--- src/rtl/bpu_loader_pkg.sv ---
// Shared types and frame constants for the BatPU2 program loader.
package bpu_loader_pkg;

   typedef enum logic [3:0] {
      ST_IDLE,
      ST_SYNC,
      ST_LEN_LO,
      ST_LEN_HI,
      ST_DATA_LO,
      ST_DATA_HI,
      ST_CHECK,
      ST_DONE,
      ST_ERROR
   } loader_state_t;

   localparam logic [7:0] LOADER_MAGIC   = 8'hB2;
   localparam int         LEN_BYTES      = 2;
   localparam int         BYTES_PER_WORD = 2;

endpackage

--- src/rtl/prog_loader.sv ---
// Byte-stream program loader: MAGIC, 16-bit LE word count, then lo/hi byte pairs into imem.
// Optional trailing checksum byte when PROG_LOADER_CHECKSUM_EN is defined.
//
// state      | meaning
// IDLE       | after reset, CPU runs from existing imem contents
// SYNC       | hunting for the MAGIC byte, other bytes dropped
// LEN_LO     | waiting for word count low byte
// LEN_HI     | waiting for word count high byte, count validated on accept
// DATA_LO    | waiting for instruction low byte
// DATA_HI    | waiting for instruction high byte, write issued on accept
// CHECK      | waiting for checksum byte (checksum build only)
// DONE       | load complete, CPU released
// ERROR      | bad length or checksum, CPU held in reset
module prog_loader
   import bpu_loader_pkg::*;
#(
   parameter int         ADDR_W = 10,
   parameter logic [7:0] MAGIC  = LOADER_MAGIC
) (
   input  logic              clk,
   input  logic              clk_en,
   input  logic              sync_rst,
   input  logic              start,
   input  logic [7:0]        rx_data,
   input  logic              rx_valid,
   output logic              rx_ready,
   output logic              imem_we,
   output logic [ADDR_W-1:0] imem_addr,
   output logic [15:0]       imem_wdata,
   output logic              cpu_hold,
   output logic              load_done,
   output logic              load_err,
   output logic [ADDR_W:0]   words_loaded
);

   loader_state_t state, state_nxt;

   logic                           accept;
   logic                           frame_start;
   logic                           len_bad;
   logic                           last_word;
   logic [LEN_BYTES*8-1:0]         len_rx;
   logic [7:0]                     len_lo;
   logic [7:0]                     lo_byte;
   logic [ADDR_W:0]                len_q;
   logic [ADDR_W-1:0]              addr;
   logic                           we_q;
   logic [8*BYTES_PER_WORD-1:0]    wdata_q;
`ifdef PROG_LOADER_CHECKSUM_EN
   logic [7:0]                     sum;
`endif

   assign rx_ready  = (state != ST_IDLE) && (state != ST_DONE) && (state != ST_ERROR);
   assign accept    = rx_valid & rx_ready & clk_en;
   assign len_rx    = {rx_data, len_lo};
   assign len_bad   = (len_rx == '0) || (32'(len_rx) > (32'd1 << ADDR_W));
   assign last_word = (words_loaded + (ADDR_W+1)'(1)) == len_q;

   // Strobe is qualified so the RAM sees exactly one enabled write cycle.
   assign imem_we    = we_q & clk_en;
   assign imem_wdata = wdata_q;

   always_ff @(posedge clk) begin
      if (sync_rst)
         state <= ST_IDLE;
      else if (clk_en)
         state <= state_nxt;
   end

   always_comb begin
      state_nxt   = state;
      frame_start = 1'b0;
      case (state)
         ST_IDLE, ST_DONE, ST_ERROR: begin
            if (start) begin
               state_nxt   = ST_SYNC;
               frame_start = 1'b1;
            end
         end
         ST_SYNC:    if (accept && rx_data == MAGIC) state_nxt = ST_LEN_LO;
         ST_LEN_LO:  if (accept) state_nxt = ST_LEN_HI;
         ST_LEN_HI:  if (accept) state_nxt = len_bad ? ST_ERROR : ST_DATA_LO;
         ST_DATA_LO: if (accept) state_nxt = ST_DATA_HI;
         ST_DATA_HI: begin
            if (accept) begin
`ifdef PROG_LOADER_CHECKSUM_EN
               state_nxt = last_word ? ST_CHECK : ST_DATA_LO;
`else
               state_nxt = last_word ? ST_DONE : ST_DATA_LO;
`endif
            end
         end
`ifdef PROG_LOADER_CHECKSUM_EN
         ST_CHECK:   if (accept) state_nxt = (rx_data == sum) ? ST_DONE : ST_ERROR;
`endif
         default:    state_nxt = ST_IDLE;
      endcase
   end

   always_ff @(posedge clk) begin
      if (sync_rst) begin
         cpu_hold     <= 1'b0;
         load_done    <= 1'b0;
         load_err     <= 1'b0;
         words_loaded <= '0;
         addr         <= '0;
         len_lo       <= '0;
         len_q        <= '0;
         lo_byte      <= '0;
         we_q         <= 1'b0;
         imem_addr    <= '0;
         wdata_q      <= '0;
`ifdef PROG_LOADER_CHECKSUM_EN
         sum          <= '0;
`endif
      end else if (clk_en) begin
         we_q <= 1'b0;
         if (frame_start) begin
            cpu_hold     <= 1'b1;
            load_done    <= 1'b0;
            load_err     <= 1'b0;
            words_loaded <= '0;
            addr         <= '0;
`ifdef PROG_LOADER_CHECKSUM_EN
            sum          <= '0;
`endif
         end else begin
            // Release lags entry to DONE by one cycle so it trails the last write strobe.
            if (state == ST_DONE) begin
               cpu_hold  <= 1'b0;
               load_done <= 1'b1;
            end
            if (state_nxt == ST_ERROR)
               load_err <= 1'b1;
            if (accept) begin
               case (state)
                  ST_LEN_LO: len_lo <= rx_data;
                  ST_LEN_HI: len_q  <= len_rx[ADDR_W:0];
                  ST_DATA_LO: begin
                     lo_byte <= rx_data;
`ifdef PROG_LOADER_CHECKSUM_EN
                     sum     <= sum + rx_data;
`endif
                  end
                  ST_DATA_HI: begin
                     we_q         <= 1'b1;
                     imem_addr    <= addr;
                     wdata_q      <= {rx_data, lo_byte};
                     addr         <= addr + 1'b1;
                     words_loaded <= words_loaded + (ADDR_W+1)'(1);
`ifdef PROG_LOADER_CHECKSUM_EN
                     sum          <= sum + rx_data;
`endif
                  end
                  default: ;
               endcase
            end
         end
      end
   end

endmodule

--- config.mk ---
export PLATFORM = asap7
export DESIGN_NAME = prog_loader
export DESIGN_NICKNAME = d
export VERILOG_FILES = /design/src/rtl/bpu_loader_pkg.sv /design/src/rtl/prog_loader.sv
export SDC_FILE = /design/constraint.sdc
export NUM_CORES = 1
export LEC_CHECK = 0
export BUFFER_PORTS_ARGS = -buffer_cell BUFx2_ASAP7_75t_R
export CAP_MARGIN = 20
export CORE_MARGIN = 1.2
export CORE_UTILIZATION = 50
export CORNER = TC
export CTS_CLUSTER_DIAMETER = 30
export DETAILED_ROUTE_END_ITERATION = 10
export GPL_TIMING_DRIVEN = 0
export PLACE_DENSITY = 0.72
export SLEW_MARGIN = 20
export SYNTH_ARGS = -nofsm -noshare
export SYNTH_HDL_FRONTEND = slang
export SYNTH_SLANG_ARGS = --single-unit
--- constraint.sdc ---
# times in ps, capacitances in fF
create_clock -name clk -period 383 [get_ports clk]
set_input_delay 19.15 -clock clk [delete_from_list [all_inputs] [get_ports clk]]
set_output_delay 19.15 -clock clk [all_outputs]
set_load 1 [all_outputs]
--- asap7_excerpts/config.mk ---
# Some lines of asap7/config.mk
# A value set with ?= is a default, which the design's own settings replace.
export DONT_USE_CELLS          = *x1p*_ASAP7* *xp*_ASAP7*
export DONT_USE_CELLS          += SDF* ICG*
export IO_PLACER_H             ?= M4
export IO_PLACER_V             ?= M5
export PLACE_DENSITY ?= 0.60
export MIN_ROUTING_LAYER       ?= M2
export MIN_CLK_ROUTING_LAYER   ?= M4
export MAX_ROUTING_LAYER       ?= M7
--- asap7_excerpts/tech.lef ---
# Some lines of asap7/lef/asap7_tech_1x_201209.lef
LAYER M1
  TYPE ROUTING ;
  DIRECTION VERTICAL ;
  PITCH 0.036 ;
  WIDTH 0.018 ;
END M1
LAYER M2
  TYPE ROUTING ;
  DIRECTION HORIZONTAL ;
  WIDTH 0.018 ;
  PITCH 0.045 0.036 ;
END M2
LAYER M3
  TYPE ROUTING ;
  DIRECTION VERTICAL ;
  PITCH 0.036 ;
  WIDTH 0.018 ;
END M3
LAYER M4
  TYPE ROUTING ;
  DIRECTION HORIZONTAL ;
  PITCH 0.048 ;
  WIDTH 0.024 ;
END M4
LAYER M5
  TYPE ROUTING ;
  DIRECTION VERTICAL ;
  PITCH 0.048 ;
  WIDTH 0.024 ;
END M5
LAYER M6
  TYPE ROUTING ;
  DIRECTION HORIZONTAL ;
  PITCH 0.064 ;
  WIDTH 0.032 ;
END M6
LAYER M7
  TYPE ROUTING ;
  DIRECTION VERTICAL ;
  PITCH 0.064 ;
  WIDTH 0.032 ;
  TYPE ROUTING ;
  DIRECTION VERTICAL ;
END M7
# Some lines of asap7/lef/asap7sc7p5t_28_R_1x_220121a.lef
SITE asap7sc7p5t
  CLASS CORE ;
  SIZE 0.054 BY 0.270 ;
END asap7sc7p5t
--- asap7_excerpts/setRC.tcl ---
# Some lines of asap7/setRC.tcl
# kohm/um and fF/um, for estimates until the routed wires are extracted.
set_layer_rc -layer M2 -resistance 4.62311E-02 -capacitance 1.84542E-01
set_layer_rc -layer M3 -resistance 3.63251E-02 -capacitance 1.53955E-01
set_layer_rc -layer M4 -resistance 2.03083E-02 -capacitance 1.89434E-01
set_layer_rc -layer M5 -resistance 1.93005E-02 -capacitance 1.71593E-01
set_layer_rc -layer M6 -resistance 1.18619E-02 -capacitance 1.76146E-01
set_layer_rc -layer M7 -resistance 1.25311E-02 -capacitance 1.47030E-01
set_wire_rc -signal -resistance 3.23151E-02 -capacitance 1.73323E-01
set_wire_rc -clock -resistance 5.13971E-02 -capacitance 1.44549E-01
--- asap7_excerpts/cells.lib ---
/* An excerpt, not the whole library; the values are those that the flow read. It holds, for a
   selection of cell families, the type with the most total area after synthesis of run 1. It also
   covers part of the worst setup path after synthesis of run 1. Delay tables are given for some
   arcs of that path, cut to the rows and columns near its slews and loads. All files have the units
   and conditions of the first. Everything else is left out. */
/* asap7/lib/NLDM/asap7sc7p5t_AO_RVT_TT_nldm_211120.lib.gz */
library (asap7sc7p5t_AO_RVT_TT_nldm_211120) {
  delay_model : table_lookup;
  capacitive_load_unit (1,ff);
  leakage_power_unit : "1pW";
  time_unit : "1ps";
  voltage_unit : "1V";
  nom_temperature : 25;
  nom_voltage : 0.7;
  operating_conditions (PVT_0P7V_25C) {
    process : 1;
    temperature : 25;
    voltage : 0.7;
  }
  lu_table_template (delay_template_7x7_x1) {
    variable_1 : input_net_transition;
    variable_2 : total_output_net_capacitance;
  }
  cell (AO21x2_ASAP7_75t_R) {
    area : 0.10206;
    pin (Y) {
      direction : output;
      function : "(A1 * A2) + (B)";
      timing () {
        related_pin : "A1";
        timing_sense : positive_unate;
        timing_type : combinational;
        cell_fall (delay_template_7x7_x1) {
          index_1 ("5, 10, 20");
          index_2 ("1.44, 2.88, 5.76");
          values ( \
            "24.2869, 27.7812, 33.5188", \
            "25.6917, 29.1681, 34.9186", \
            "28.9825, 32.4551, 38.2093" \
          );
        }
      }
    }
    pin (A1) {
      direction : input;
      capacitance : 0.556339;
    }
    pin (A2) {
      direction : input;
      capacitance : 0.5718;
    }
    pin (B) {
      direction : input;
      capacitance : 0.572446;
    }
  }
}
/* asap7/lib/NLDM/asap7sc7p5t_INVBUF_RVT_TT_nldm_220122.lib.gz */
library (asap7sc7p5t_INVBUF_RVT_TT_nldm_211120) {
  lu_table_template (delay_template_7x7_x1) {
    variable_1 : input_net_transition;
    variable_2 : total_output_net_capacitance;
  }
  cell (BUFx2_ASAP7_75t_R) {
    area : 0.0729;
    leakage_power () {
      value : 136.426;
    }
    pin (Y) {
      direction : output;
      function : "A";
    }
    pin (A) {
      direction : input;
      capacitance : 0.534279;
    }
  }
  cell (BUFx6f_ASAP7_75t_R) {
    area : 0.1458;
    pin (Y) {
      direction : output;
      function : "A";
      timing () {
        related_pin : "A";
        timing_sense : positive_unate;
        timing_type : combinational;
        cell_fall (delay_template_7x7_x1) {
          index_1 ("5, 10, 20");
          index_2 ("5.76, 11.52");
          values ( \
            "18.1043, 21.8641", \
            "19.9362, 23.7036", \
            "23.4789, 27.2467" \
          );
        }
      }
    }
    pin (A) {
      direction : input;
      capacitance : 1.20287;
    }
  }
  cell (INVx1_ASAP7_75t_R) {
    area : 0.04374;
    leakage_power () {
      value : 51.1588;
    }
    pin (Y) {
      direction : output;
      function : "!A";
    }
    pin (A) {
      direction : input;
      capacitance : 0.619928;
    }
  }
}
/* asap7/lib/NLDM/asap7sc7p5t_OA_RVT_TT_nldm_211120.lib.gz */
library (asap7sc7p5t_OA_RVT_TT_nldm_211120) {
  cell (OA211x2_ASAP7_75t_R) {
    area : 0.11664;
    leakage_power () {
      value : 158.446;
    }
    pin (Y) {
      direction : output;
      function : "(A1 * B * C) + (A2 * B * C)";
    }
    pin (A1) {
      direction : input;
      capacitance : 0.488092;
    }
    pin (A2) {
      direction : input;
      capacitance : 0.516908;
    }
    pin (B) {
      direction : input;
      capacitance : 0.393812;
    }
    pin (C) {
      direction : input;
      capacitance : 0.404454;
    }
  }
}
/* asap7/lib/NLDM/asap7sc7p5t_SEQ_RVT_TT_nldm_220123.lib */
library (asap7sc7p5t_SEQ_RVT_TT_nldm_220123) {
  lu_table_template (delay_template_7x7) {
    variable_1 : input_net_transition;
    variable_2 : total_output_net_capacitance;
  }
  cell (DFFHQNx1_ASAP7_75t_R) {
    area : 0.2916;
    leakage_power () {
      value : 229.737;
    }
    pin (QN) {
      direction : output;
      function : "IQN";
      timing () {
        related_pin : "CLK";
        timing_sense : non_unate;
        timing_type : rising_edge;
        cell_fall (delay_template_7x7) {
          index_1 ("5, 10");
          index_2 ("2.88, 5.76, 11.52");
          values ( \
            "58.9449, 71.3712, 92.0028", \
            "60.6831, 73.1098, 93.7363" \
          );
        }
      }
    }
    pin (CLK) {
      direction : input;
      capacitance : 0.474736;
    }
    pin (D) {
      direction : input;
      capacitance : 0.558822;
    }
    ff (IQN,IQNN) {
      clocked_on : "CLK";
      next_state : "!D";
    }
  }
}
/* asap7/lib/NLDM/asap7sc7p5t_SIMPLE_RVT_TT_nldm_211120.lib.gz */
library (asap7sc7p5t_SIMPLE_RVT_TT_nldm_211120) {
  lu_table_template (delay_template_7x7_x1) {
    variable_1 : input_net_transition;
    variable_2 : total_output_net_capacitance;
  }
  cell (NAND2x1_ASAP7_75t_R) {
    area : 0.08748;
    leakage_power () {
      value : 91.2355;
    }
    pin (Y) {
      direction : output;
      function : "(!A) + (!B)";
    }
    pin (A) {
      direction : input;
      capacitance : 0.990183;
    }
    pin (B) {
      direction : input;
      capacitance : 0.990331;
    }
  }
  cell (OR4x1_ASAP7_75t_R) {
    area : 0.10206;
    pin (Y) {
      direction : output;
      function : "(A) + (B) + (C) + (D)";
      timing () {
        related_pin : "C";
        timing_sense : positive_unate;
        timing_type : combinational;
        cell_fall (delay_template_7x7_x1) {
          index_1 ("20, 40, 80, 160");
          index_2 ("0.72, 1.44");
          values ( \
            "39.0437, 43.1296", \
            "42.902, 46.9748", \
            "48.9047, 53.1594", \
            "57.799, 62.252" \
          );
        }
      }
    }
    pin (A) {
      direction : input;
      capacitance : 0.596175;
    }
    pin (B) {
      direction : input;
      capacitance : 0.551855;
    }
    pin (C) {
      direction : input;
      capacitance : 0.547777;
    }
    pin (D) {
      direction : input;
      capacitance : 0.567232;
    }
  }
}
# After elaboration in Yosys (flattened, before gate mapping)
# Index checks and enable logic that the tools add are counted.
word_totals:
  reg_bits: 82
  inputBits: 13
  output_inout_bits: 42
  wordCells: 76
classes:
  add_sub_neg: 2
  order_cmp: 1
  eq_ne: 12
  muxes: 26
  bitwise_logic: 4
  reduce_logical: 19
op_table:
  columns: ["operator", "n"]
  rows:
  - ["$mux 11", 3]
  - ["$mux 10", 3]
  - ["$mux 4", 7]
  - ["$pmux 4 s6", 1]
  - ["$gt 16x11->1 const B", 1]
  - ["$logic_not 16->1", 1]
  - ["$reduce_and 4->1", 4]
  - ["$eq 4x3->1 const B", 3]
  - ["$add 11x1->11 const B", 1]
  - ["$eq 11x11->1", 1]
  - ["$mux 1", 11]
  - ["$add 10x1->10 const B", 1]
  - ["$eq 4x2->1 const B", 2]
  - ["$eq 4x4->1 const B", 2]
  - ["$eq 8x8->1 const B", 1]
  - ["$reduce_bool 2->1", 4]
  - ["$eq 4x1->1 const B", 1]
  - ["$logic_not 4->1", 1]
  - ["$ne 4x3->1 const B", 1]
  - ["$ne 4x4->1 const B", 1]
  - ["$reduce_and 2->1", 2]
  - ["$reduce_bool 4->1", 1]
  - ["$and 1x1->1", 3]
  - ["$logic_and 1x1->1", 3]
  - ["other kinds (5)", 5]

# Longest topological paths before layout
# Gate-level depths: netlist of run 1.
depth:
  word_depth: 11
  depth_mapped: 10
  ltp_nobuf: 7

# Least setup slack after synthesis of run 1
# OpenSTA, ideal clock, no wires.
synth_path:
  path_type: "flip-flop to flip-flop"
  startpoint: "reg words_loaded[2]"
  endpoint: "reg state[1]"
  setup_time_ps: 5.7
  arrival_ps: 304.4
  required_time_ps: 377.3
  slack_ps: 72.9
  stages_incl_launch_ff: 8
  n_path_buf: 1
  period_less_slack_ps: 310.1
  path_cell_list: "DFFHQNx1 > OR4x1 > BUFx6f > OR4x2 > OR3x1 > OA211x2 > AND5x1 > AO21x2"
synth_between:
  elab_chain_len: 5
synth_rtl:
  columns: ["element", "line", "text"]
  rows:
  - ["from (decl)", "prog_loader.sv:33", "output logic [ADDR_W:0] words_loaded"]
  - ["from (signal assigned)", "prog_loader.sv:150", "words_loaded <= words_loaded + (ADDR_W+1)'(1);"]
  - ["$add 11x1->11", "prog_loader.sv:57", "assign last_word = (words_loaded + (ADDR_W+1)'(1)) == len_q;"]
  - ["$eq 11x11->1", "prog_loader.sv:57", null]
  - ["$mux 2", "prog_loader.sv:89", "state_nxt = last_word ? ST_DONE : ST_DATA_LO;"]
  - ["$mux 4", "prog_loader.sv:85", "if (accept) begin"]
  - ["$pmux 4 s6", "prog_loader.sv:73", "case (state)"]
  - ["to (signal assigned)", "prog_loader.sv:67", "state <= state_nxt;"]
  - ["to (decl)", "prog_loader.sv:36", "loader_state_t state, state_nxt;"]
# Every way passes these cells.
# A chain may end at the register's enable or synchronous reset.

# Worst setup path in the final report of run 1
layout_path:
  startpoint: "reg state[1]"
  endpoint: "reg words_loaded[8]"
layout_between:
  elab_chain_len: 7
  word_cells_on_any_way: 17
  cone_classes: "eq/ne (5); mux (2); bitwise (2); reduce/logical (8)"
layout_rtl:
  columns: ["element", "line", "text"]
  rows:
  - ["$ne 4x3->1 / $reduce_bool 4->1 (equally long branches)", "prog_loader.sv:53", "assign rx_ready = (state != ST_IDLE) && (state != ST_DONE) && (state != ST_ERROR);"]
  - ["$logic_and 1x1->1 (2 in series)", "prog_loader.sv:53", null]
  - ["$and 1x1->1 (2 in series)", "prog_loader.sv:54", "assign accept = rx_valid & rx_ready & clk_en;"]
  - ["$reduce_bool 2->1 (no source line)", null, null]
  - ["$reduce_and 3->1 (no source line)", null, null]
# Several ways; a longest one is shown, not always the timed one.

# The excerpt's cells in the synthesized netlist of run 1
synth_cells_by_type:
  columns: ["lib_cell", "n", "area_um2"]
  rows:
  - ["DFFHQNx1", 82, 23.911]
  - ["OA211x2", 57, 6.648]
  - ["NAND2x1", 64, 5.599]
  - ["INVx1", 68, 2.974]
  - ["BUFx2", 27, 1.968]
  - ["OR4x1", 10, 1.021]
  - ["BUFx6f", 3, 0.437]
  - ["AO21x2", 1, 0.102]
  - ["other types (27)", 174, 18.210]
  - ["total", 486, 60.872]

# Cell delays on the worst setup path before layout of run 1
# OpenSTA, ideal clock, no wires.
synth_path_start:
  path_type: "flip-flop to flip-flop"
  launch_clock_arrival_ps: 0.0
synth_arcs:
  columns: ["lib_cell", "pins", "edges", "in_slew_ps", "load_fF", "cell_delay_ps"]
  rows:
  - ["DFFHQNx1", "CLK -> QN", "rise -> fall", 0.0, 4.83, 65.6]
  - ["OR4x1", "C -> Y", "fall -> fall", 47.2, 1.20, 46.7]
  - ["BUFx6f", "A -> Y", "fall -> fall", 17.8, 6.05, 22.9]
  - ["OR4x2", "C -> Y", "fall -> fall", 11.7, 3.84, 53.3]
  - ["OR3x1", "C -> Y", "fall -> fall", 25.9, 0.40, 30.6]
  - ["OA211x2", "C -> Y", "fall -> fall", 10.6, 0.45, 36.1]
  - ["AND5x1", "C -> Y", "fall -> fall", 12.2, 1.10, 24.9]
  - ["AO21x2", "A1 -> Y", "fall -> fall", 11.8, 0.56, 24.2]
synth_capture:
  arrival_ps: 304.4
  required_time_ps: 377.3
  slack_ps: 72.9

==> key figures, run 1 <==
Timing
  • RSZ-0062 raised after global routing: no
  • Setup TNS: 0 ps
  • Slew margin rel.: 79.1%
  • Slew Viols, Final: 0
  • Hold Vio Cnt, Final: 0
  • Tmin final: 336 ps
  • Worst setup margin: 47.2 ps
  • Max Fclk: 2980 MHz
  • Actual slew at the worst max-slew pin: 66.7 ps
  • Fin crit share: 87.7%
  • Final setup vio count: 0
  • Setup Skew: 4.41 ps

Synth
  • Mapped Nets: 499
  • #FFs+latches synth: 82
  • Synth top area cells: DFFHQNx1, OA211x2, NAND2x1
  • Cells after synthesis: 486
  • Yosys top cell area share: 39.3%
  • Distinct cells, synth: 35
  • Fraction of registers with async set/reset: 0%
  • Primary FF master, synth: DFFHQNx1
  • Syn Area/Cell: 0.125 um^2
  • Leading area contributor after synthesis: DFFHQNx1
  • Seq/Total Area, Yosys: 39.3%
  • Ys Warns: 1
  • Cell area after synthesis: 60.9 um^2

Global routing
  • Largest net degree at the start of global routing: 12
  • GRT busiest layer: M2
  • GRT overflow: 0
  • GRT M3 Usage: 17.3%
  • M2 usage in global routing: 19.2%
  • All-Layer GR Usage: 8.59%
  • Vias in the first global route: 4,182
  • M4 usage: 2.02%
  • Global-route wire length before repair: 2000 um

Clocking
  • Root Driver: BUFx4
  • Max clock buf depth: 2
  • Post-CTS Setup Inserts: 0
  • Worst-Skew Late Latency: 64 ps
  • CTS Buf Count: 9
  • H-tree depth: 3
  • CTS tree: done
  • Clock slew at the register clock pins of the worst setup and hold paths: 24 ps
  • TritonCTS sink count: 82
  • Post-cts resize count: 0

Pwr
  • Leak Pwr: 0.0693 uW
  • Pwr Total: 438 uW
  • Cell Pwr Density: 6340 nW/um^2
  • Peak supply drop: 3.33 mV

Die
  • Die Y: 13.4 um
  • Die span in x: 13.4 um
  • Starting Density: 51.4%
  • Ports: 55
  • Core footprint: 118 um^2
  • Die Footprint: 180 um^2
  • Row cnt: 40

Routing
  • Total Wirelength: 1250 um
  • DR WL M4: 90 um
  • DRT iter0 DRCs: 117
  • DRT Pass-1 Iters: 4
  • # DRC: 0
  • ANT nets after route: 0
  • M2 wire length: 497 um
  • Vias per cell: 7.09
  • DR WL/cell: 1.94 um
  • Detail Route M3 WL: 613 um
  • Vias: 4,562

Setup path
  • Critical path arrival: 391 ps
  • CP cell instances: BUFx2 > INVx1 > OR4x1 > OR3x1 > BUFx2 > OR3x1 > OA21x2 > NOR2x1
  • Max stage delay on crit path: 60 ps
  • Startpoint Class: register
  • Crit path kind: register to register
  • CP required: 438 ps
  • Slowest CP cell: DFFHQNx1
  • Crit end category: register
  • Peak fanout along the critical path: 10

Final layout
  • Antenna Cells: 0
  • Most common cell after layout, fill and taps aside: BUFx2
  • Final instance area: 69.1 um^2
  • Footprint of the multi-input gates: 31.2 um^2
  • Share of layout cells above drive strength 1: 40.3%
  • Synthesis-to-finish area growth: 13.6%
  • Register area: 23.9 um^2
  • Final #Nets: 573
  • Most frequent cells in the layout: BUFx2, DFFHQNx1, INVx1, NAND2x1, OA211x2
  • Fillcell total: 671

Placement
  • DP Wirelength: 933 um
  • Gpl congestion: 0.541
  • Area post-placement: 67.1 um^2
  • Place WS: 51.6 ps
  • Port-buffer cells: 53

Run
  • Max-Cap Viols: 0

Min path
  • Worst hold path type: primary input to register

Status
  • Status: complete, no violations
[cell usage after synthesis (11+ instances only)]
library cell	count
NAND2x1	64
AND3x1	12
BUFx2	27
AOI21x1	13
OA21x2	19
AO21x1	21
NOR2x1	19
OR3x1	20
DFFHQNx1	82
XNOR2x2	11
OA211x2	57
INVx1	68
[sequential cells by signal, indices dropped and copies added (netlist names)]
register,cells
load_done,1
we_q,1
words_loaded,11
imem_wdata,16
imem_addr,10
lo_byte,8
len_q,11
cpu_hold,1
state,4
len_lo,8
load_err,1
addr,10
[metal layers]
| layer | share of wire (%) | up-vias |
|---|---|---|
| M1 | - | 1796 |
| M2 | 40 | 2485 |
| M3 | 49 | 225 |
| M4 | 7.2 | 54 |
| M5 | 3.6 | 2 |
| M6 | 0.080 | 0 |
| M7 | 0 | - |
[timing repair]
| item | CTS | global route |
|---|---|---|
| hold endpoints to repair | 25 | 0 |
| hold buffers | 10 | 0 |
| setup endpoints to repair | 0 | 0 |
[final cells by class]
class | count | area share (%)
inverters | 69 | 4.41
flip-flops and latches | 82 | 34.6
clock buffers | 14 | 1.92
plain buffers | 33 | 3.86
multi-input cells | 302 | 45.2
repair buffers | 63 | 6.64
well taps | 80 | 3.37
[report_power, final]
part / leakage, uW / internal (uW) / total [uW] / switching, uW
registers: 0.0180 / 257 / 259 / 2.27
clock network: 0.00148 / 57.3 / 137 / 79.4
logic: 0.0498 / 17.9 / 42.4 / 24.5
[stage by stage]
stage / cells / hold slack [ps] / util (%)
after CTS: 643 / 0.211 / 58.4
after detailed placement: 619 / 57.8 / 56.7
after global routing: 643 / 0.913 / 58.4
after global placement: 619 / 56.9 / 56.7
final: 643 / 2.78 / 58.4
after floorplan: 486 / 38.6 / -
[worst max-delay path: cells and delay by family (launching register included)]
| kind | cells | cell delay, ps |
|---|---|---|
| buf+inv | 3 | 104 |
| compound gates | 1 | 19 |
| simple gates | 4 | 140 |
| flops | 1 | 60 |
[worst paths after layout]
path            start         endpoint  slack, ps  cells past startpoint
max          state[1]  words_loaded[8]         47                      8
min          sync_rst  words_loaded[3]          3                      3
max reg2reg  state[1]  words_loaded[8]         47                      8
min reg2reg  load_err         load_err         67                      2
[logic make-up after synthesis]
family / Yosys count / synth area share (%)
AO/OA/AOI/OAI: 124 / 23.1
XOR/XNOR: 13 / 3.43
buffers and inverters: 102 / 9.39
flip-flops: 82 / 39.3
AND/OR/NAND/NOR: 165 / 24.8
No activity file was read; power rests on OpenSTA's default activity.
==> run 2: changes to the inputs <==
Settings changed: ABC_AREA from default to 1.
==> key figures, run 2 <==
Timing
  • Slew Viols, Final: 0 (unchanged)
  • Hold Vio Cnt, Final: 0 (unchanged)
  • RSZ-0062 raised after global routing: no
  • Fin crit share: 82.4% (-5.3 points)
  • Actual slew at the worst max-slew pin: 59.6 ps (-7.15 ps)
  • Setup Skew: 4.74 ps (+0.335 ps)
  • Slew margin rel.: 81.4% (+2.2 points)
  • Setup TNS: 0 ps (unchanged)
  • Max Fclk: 3170 MHz (+6.4%)
  • Tmin final: 316 ps (-20.2 ps)
  • Final setup vio count: 0 (unchanged)

Setup path
  • CP cell instances: INVx2 > NOR2x2 > NAND2x2 > NAND3x2 > INVx3 > AND2x4 > BUFx3 > BUFx3 > OA21x2 > OA21x2
  • Origin of the critical flop-to-flop path: state[3]
  • Crit end category: register
  • CP required: 436 ps (about the same)
  • Slowest CP cell: DFFHQNx1
  • Crit path kind: register to register
  • Buf/Inv on CP: 4 (+1)
  • R2r setup slk: 67 ps (+20 ps)
  • Reg2Reg Depth: 10 (+2)
  • Startpoint Class: register
  • Worst R2R End: imem_addr[4]
  • Max stage delay on crit path: 66 ps (+6 ps)
  • Crit path max-delay family: buffers and inverters
  • Critical path arrival: 369 ps (-22 ps)
  • Peak fanout along the critical path: 10 (unchanged)

Routing
  • DRT Pass-1 Iters: 4 (unchanged)
  • DRT iter0 DRCs: 71 (-39%)
  • Total Wirelength: 1230 um (-1.2%)
  • ANT nets after route: 0 (unchanged)
  • # DRC: 0 (unchanged)
  • DR WL/cell: 1.86 um (-4.5%)
  • Vias per cell: 6.58 (-7.3%)
  • Vias: 4,373 (-4.1%)

Clocking
  • Root Driver: BUFx4
  • TritonCTS sink count: 82 (unchanged)
  • CTS tree: done
  • Post-CTS Setup Inserts: 0 (unchanged)
  • CTS Buf Count: 9 (unchanged)
  • Clock slew at the register clock pins of the worst setup and hold paths: 27 ps (+3 ps)
  • Max clock buf depth: 2 (unchanged)
  • Post-cts resize count: 0 (unchanged)
  • Hold Buf Count CTS: 18 (+8)
  • Worst-Skew Late Latency: 65 ps (about the same)
  • H-tree depth: 3 (unchanged)

Final layout
  • Synthesis-to-finish area growth: 15.7%
  • Final instance area: 72.3 um^2 (+4.6%)
  • Most common cell after layout, fill and taps aside: BUFx2
  • Fillcell total: 663 (-1.2%)
  • Antenna Cells: 0 (unchanged)
  • Share of layout cells above drive strength 1: 45.5% (+5.2 points)
  • Fin util: 60.2% (+1.8 points)
  • Most frequent cells in the layout: BUFx2, OA21x2, INVx1, DFFHQNx1, NAND2x1
  • Max reg flops: 16 (unchanged)
  • Final #Nets: 593 (+3.5%)

Synth
  • Leading area contributor after synthesis: DFFHQNx1
  • Fraction of registers with async set/reset: 0% (unchanged)
  • Most instantiated cells after synthesis: OA21x2, DFFHQNx1, INVx1
  • Cell area after synthesis: 62.4 um^2 (+2.6%)
  • Most common cell in the netlist: OA21x2
  • Distinct cells, synth: 35 (unchanged)
  • #FFs+latches synth: 82 (unchanged)
  • Yosys top cell area share: 38.3% (-0.99 points)
  • Mapped Nets: 509 (+2.0%)
  • Cells after synthesis: 496 (+2.1%)
  • Syn Area/Cell: 0.126 um^2 (+0.52%)
  • Seq/Total Area, Yosys: 38.3% (-0.99 points)
  • Primary FF master, synth: DFFHQNx1
  • Synth top area cells: DFFHQNx1, OA21x2, INVx1
  • Ys Warns: 1 (unchanged)

Die
  • Row cnt: 40 (unchanged)
  • Die Y: 13.6 um (+1.1%)
  • Ports: 55 (unchanged)
  • Die Footprint: 184 um^2 (+2.1%)
  • Starting Density: 52.0% (+0.56 points)
  • Die span in x: 13.6 um (+1.1%)
  • Core footprint: 120 um^2 (+1.5%)

Placement
  • DP Wirelength: 925 um (-0.91%)
  • Port-buffer cells: 52 (-1.9%)
  • Gpl congestion: 0.573 (+5.8%)
  • Area post-placement: 68.6 um^2 (+2.2%)

Global routing
  • All-Layer GR Usage: 8.60% (+0.015 points)
  • Largest net degree at the start of global routing: 15 (+3)
  • Vias in the first global route: 4,134 (-1.1%)
  • Global-route wire length before repair: 1990 um (-0.50%)
  • GRT overflow: 0 (unchanged)

Pwr
  • Peak supply drop: 5.29 mV (+59%)
  • Cell Pwr Density: 6860 nW/um^2 (+8.3%)
  • Leak Pwr: 0.0756 uW (+9.0%)
  • Pwr Total: 496 uW (+13%)

Min path
  • Worst hold path type: primary input to register
  • Hold_sp: sync_rst
  • Worst Hold Path EP: state[1]
  • Hold depth: 4 (+1)

Status
  • Status: complete, no violations

Run
  • Max-Cap Viols: 0 (unchanged)
## run 2: changes by cell type after synthesis, sizes merged, moves of 11 or more
cell,previous run,this run
OA21,19,86
OA211,57,5
NAND2,64,43
INV,69,88
OR3,20,3
AND2,10,24
AO32,1,14
NOR2,19,31
XOR2,2,13
## run 2: metrics by stage
step / hold WS (ps) / cells / setup slack [ps]
after floorplan: 30.0 / 496 / 88.5
after global placement: 52.9 / 628 / 69.8
after detailed placement: 53.1 / 628 / 67.0
after CTS: 0.464 / 662 / 67.0
after global routing: 2.01 / 665 / 54.2
final: 4.50 / 665 / 67.4
## run 2: power by group
part / total, uW / switching [uW] / internal [uW]
logic: 47.8 / 26.7 / 21.0
registers: 257 / 1.22 / 255
clock network: 192 / 92.5 / 99.3
total: 496 / 120 / 376
## run 2: kinds of logic after synthesis
logic type             count (synthesis)  share of synthesized area [%]
flip-flops                            82                           38.3
AND/OR/NAND/NOR                      126                           20.5
AO/OA/AOI/OAI                        157                           26.6
buffers and inverters                117                           11.0
XOR/XNOR                              14                           3.64
## run 2: worst reg2reg max path: stages, from the launching register on
cell and delay [ps]:
DFFHQNx1 66, INVx2 21, NOR2x2 18, NAND2x2 22, NAND3x2 26, INVx3 17
AND2x4 22, BUFx3 29, BUFx3 35, OA21x2 29, OA21x2 21
## run 2: final cells by class
| class | instances | area (um^2) | share of cell area [%] |
|---|---|---|---|
| clock inverters | 3 | 0.292 | 0.403 |
| well taps | 80 | 2.33 | 3.23 |
| clock buffers | 13 | 1.88 | 2.60 |
| inverters | 88 | 3.98 | 5.51 |
| multi-input cells | 297 | 31.6 | 43.8 |
| plain buffers | 29 | 2.92 | 4.03 |
| flip-flops and latches | 82 | 23.9 | 33.1 |
| repair buffers | 73 | 5.32 | 7.36 |
## run 2: how the worst max path moves through the flow
stage                        start      endpoint  slack [ps]  cells past startpoint
after floorplan            addr[0]       addr[9]          89                     10
after global placement    state[3]  imem_addr[5]          70                     10
after detailed placement  state[3]  imem_addr[3]          67                     10
after CTS                 state[3]  imem_addr[4]          67                     10
after global routing      state[3]  imem_addr[5]          54                     10
final                     state[3]  imem_addr[4]          67                     10
## run 2: per-layer routing
| metal | up-vias | routed length [um] | GRT usage (%) |
|---|---|---|---|
| M7 | - | 0 | 0 |
| M6 | 0 | 0 | 0 |
| M5 | 0 | 58 | 3.19 |
| M4 | 54 | 94 | 2.69 |
| M3 | 215 | 613 | 17.7 |
| M2 | 2338 | 469 | 18.4 |
| M1 | 1766 | - | - |
==> run 3: changes to the inputs <==
Settings changed: PLACE_DENSITY 0.72 to 0.74.
Clock period 383 ps to 255 ps, I/O delays scaled along.
==> key figures, run 3 (synthesis results as in run 2) <==
Status
  • Status: finished with violations
  • Failing checks: setup timing

Timing
  • Hold Vio Cnt, Final: 0 (unchanged)
  • Slew Viols, Final: 0 (unchanged)
  • Fin crit share: 113% (+31 points)
  • Setup Skew: 4.86 ps (+0.111 ps)
  • Slew margin rel.: 82.9% (+1.6 points)
  • Actual slew at the worst max-slew pin: 54.6 ps (-4.97 ps)
  • RSZ-0062 raised after global routing: yes
  • Tmin final: 289 ps (-27.1 ps)
  • Final setup vio count: 69 (+69)
  • Max Fclk: 3470 MHz (+9.4%)
  • Worst setup margin: -33.5 ps (-101 ps)

Setup path
  • Critical path arrival: 341 ps (-28 ps)
  • R2r setup slk: -34 ps (-101 ps)
  • Peak fanout along the critical path: 5 (-5)
  • Crit path kind: register to register
  • Crit end category: register
  • Origin of the critical flop-to-flop path: state[2]
  • CP required: 307 ps (-129 ps)
  • Reg2Reg Depth: 12 (+2)
  • Startpoint Class: register
  • Worst R2R End: addr[1]

Pwr
  • Leak Pwr: 0.0913 uW (+21%)
  • Cell Pwr Density: 9750 nW/um^2 (+42%)
  • Peak supply drop: 5.55 mV (+4.9%)

Die
  • Starting Density: 52.0% (unchanged)
  • Core footprint: 120 um^2 (unchanged)
  • Ports: 55 (unchanged)
  • Row cnt: 40 (unchanged)
  • Die span in x: 13.6 um (unchanged)
  • Die Y: 13.6 um (unchanged)
  • Die Footprint: 184 um^2 (unchanged)

Clocking
  • TritonCTS sink count: 82 (unchanged)
  • Worst-Skew Late Latency: 65 ps (about the same)
  • Max clock buf depth: 2 (unchanged)
  • Root Driver: BUFx4
  • Clock slew at the register clock pins of the worst setup and hold paths: 24 ps (-3 ps)
  • CTS tree: done
  • H-tree depth: 3 (unchanged)
  • CTS Buf Count: 9 (unchanged)

Routing
  • DRT Pass-1 Iters: 3 (-1)
  • ANT nets after route: 0 (unchanged)
  • DRT iter0 DRCs: 80 (+13%)
  • Total Wirelength: 1360 um (+10%)
  • DR WL/cell: 1.91 um (+3.0%)
  • Vias per cell: 6.61 (+0.49%)
  • # DRC: 0 (unchanged)
  • Vias: 4,692 (+7.3%)

Final layout
  • Most frequent cells in the layout: BUFx2, OA21x2, DFFHQNx1, INVx1, NAND2x1
  • Register area: 23.9 um^2 (about the same)
  • Share of layout cells above drive strength 1: 50.8% (+5.3 points)
  • Fin util: 65.7% (+5.5 points)
  • Antenna Cells: 0 (unchanged)
  • Footprint of the multi-input gates: 32.3 um^2 (+2.0%)
  • Fillcell total: 636 (-4.1%)
  • Synthesis-to-finish area growth: 26.3%
  • Max reg flops: 16 (unchanged)
  • Final instance area: 78.9 um^2 (+9.1%)
  • Final #Nets: 639 (+7.8%)
  • Most common cell after layout, fill and taps aside: BUFx2

Global routing
  • GRT overflow: 0 (unchanged)
  • Vias in the first global route: 4,410 (+6.7%)
  • GRT M3 Usage: 19.1% (+1.4 points)
  • GRT busiest layer: M2
  • Global-route wire length before repair: 2120 um (+6.6%)
  • M4 usage: 2.32% (-0.37 points)
  • All-Layer GR Usage: 9.14% (+0.54 points)
  • Largest net degree at the start of global routing: 14 (-1)
  • M2 usage in global routing: 19.7% (+1.3 points)

Placement
  • Place WS: -57.5 ps (-124 ps)
  • Gpl congestion: 0.553 (-3.4%)
  • DP Wirelength: 910 um (-1.6%)
  • Area post-placement: 69.0 um^2 (+0.57%)
  • Port-buffer cells: 52 (unchanged)

Min path
  • Hold depth: 4 (unchanged)
  • Hold_sp: clk_en
  • Worst Hold Path EP: we_q
  • Worst hold path type: primary input to register

Run
  • Max-Cap Viols: 0 (unchanged)
[run 3: power by group]
part	total (uW)	switching [uW]	internal (uW)
Clock	298	134	165
Sequential	385	1.83	384
Combinational	85.2	44.3	40.9
[run 3: how the worst max path moves through the flow]
stage                                from            end  depth (start not counted)
after floorplan                   addr[0]        addr[9]                         10
after global placement           state[3]  imem_wdata[3]                         10
after detailed placement         state[3]  imem_wdata[3]                         10
after CTS                 words_loaded[0]       state[0]                         11
after global routing             state[2]        addr[1]                         12
final                            state[2]        addr[1]                         12
[run 3: stage by stage]
step	hold WS, ps	setup TNS (ps)	total power (uW)	cells
2_1_floorplan	23.6	-1316	454	496
4_1_cts	0.368	-1325	766	697
6_report	2.62	-1184	769	710
3_3_place_gp	47.0	-2765	468	628
3_5_place_dp	46.9	-3023	468	628
5_1_grt	0.270	-1825	785	710
[run 3: cell type report]
cell class                      instances  share of cell area (%)
Buffer                                 29                    5.23
Timing Repair Buffer                  118                    12.6
Clock inverter                          2                   0.185
Inverter                               88                    5.18
Clock buffer                           13                    2.62
Sequential cell                        82                    30.3
Tap cell                               80                    2.96
Multi-Input combinational cell        298                    40.9
[run 3: layer usage]
layer	vias to the layer above	wire (um)
M6	0	0
M5	0	50
M3	235	690
M4	50	109
M2	2550	507
M1	1857	-
M7	-	0
[run 3: what timing repair did]
action	CTS	global route
gates cloned	4	2
pin swaps	24	11
setup endpoints to repair	79	79
endpoints found under the hold margin	37	2
setup buffers	28	9
gates resized for setup	33	14
hold buffers	22	2
[run 3: critical path: stages (launching register included)]
cell and delay [ps]:
DFFHQNx1 56, BUFx6f 24, NOR2x2 15, NAND2x2 18
NAND3x2 23, INVx3 11, AND2x4 22, INVx3 10
AND2x4 25, BUFx12f 21, INVx5 7, NAND2x2 10
AND4x2 33
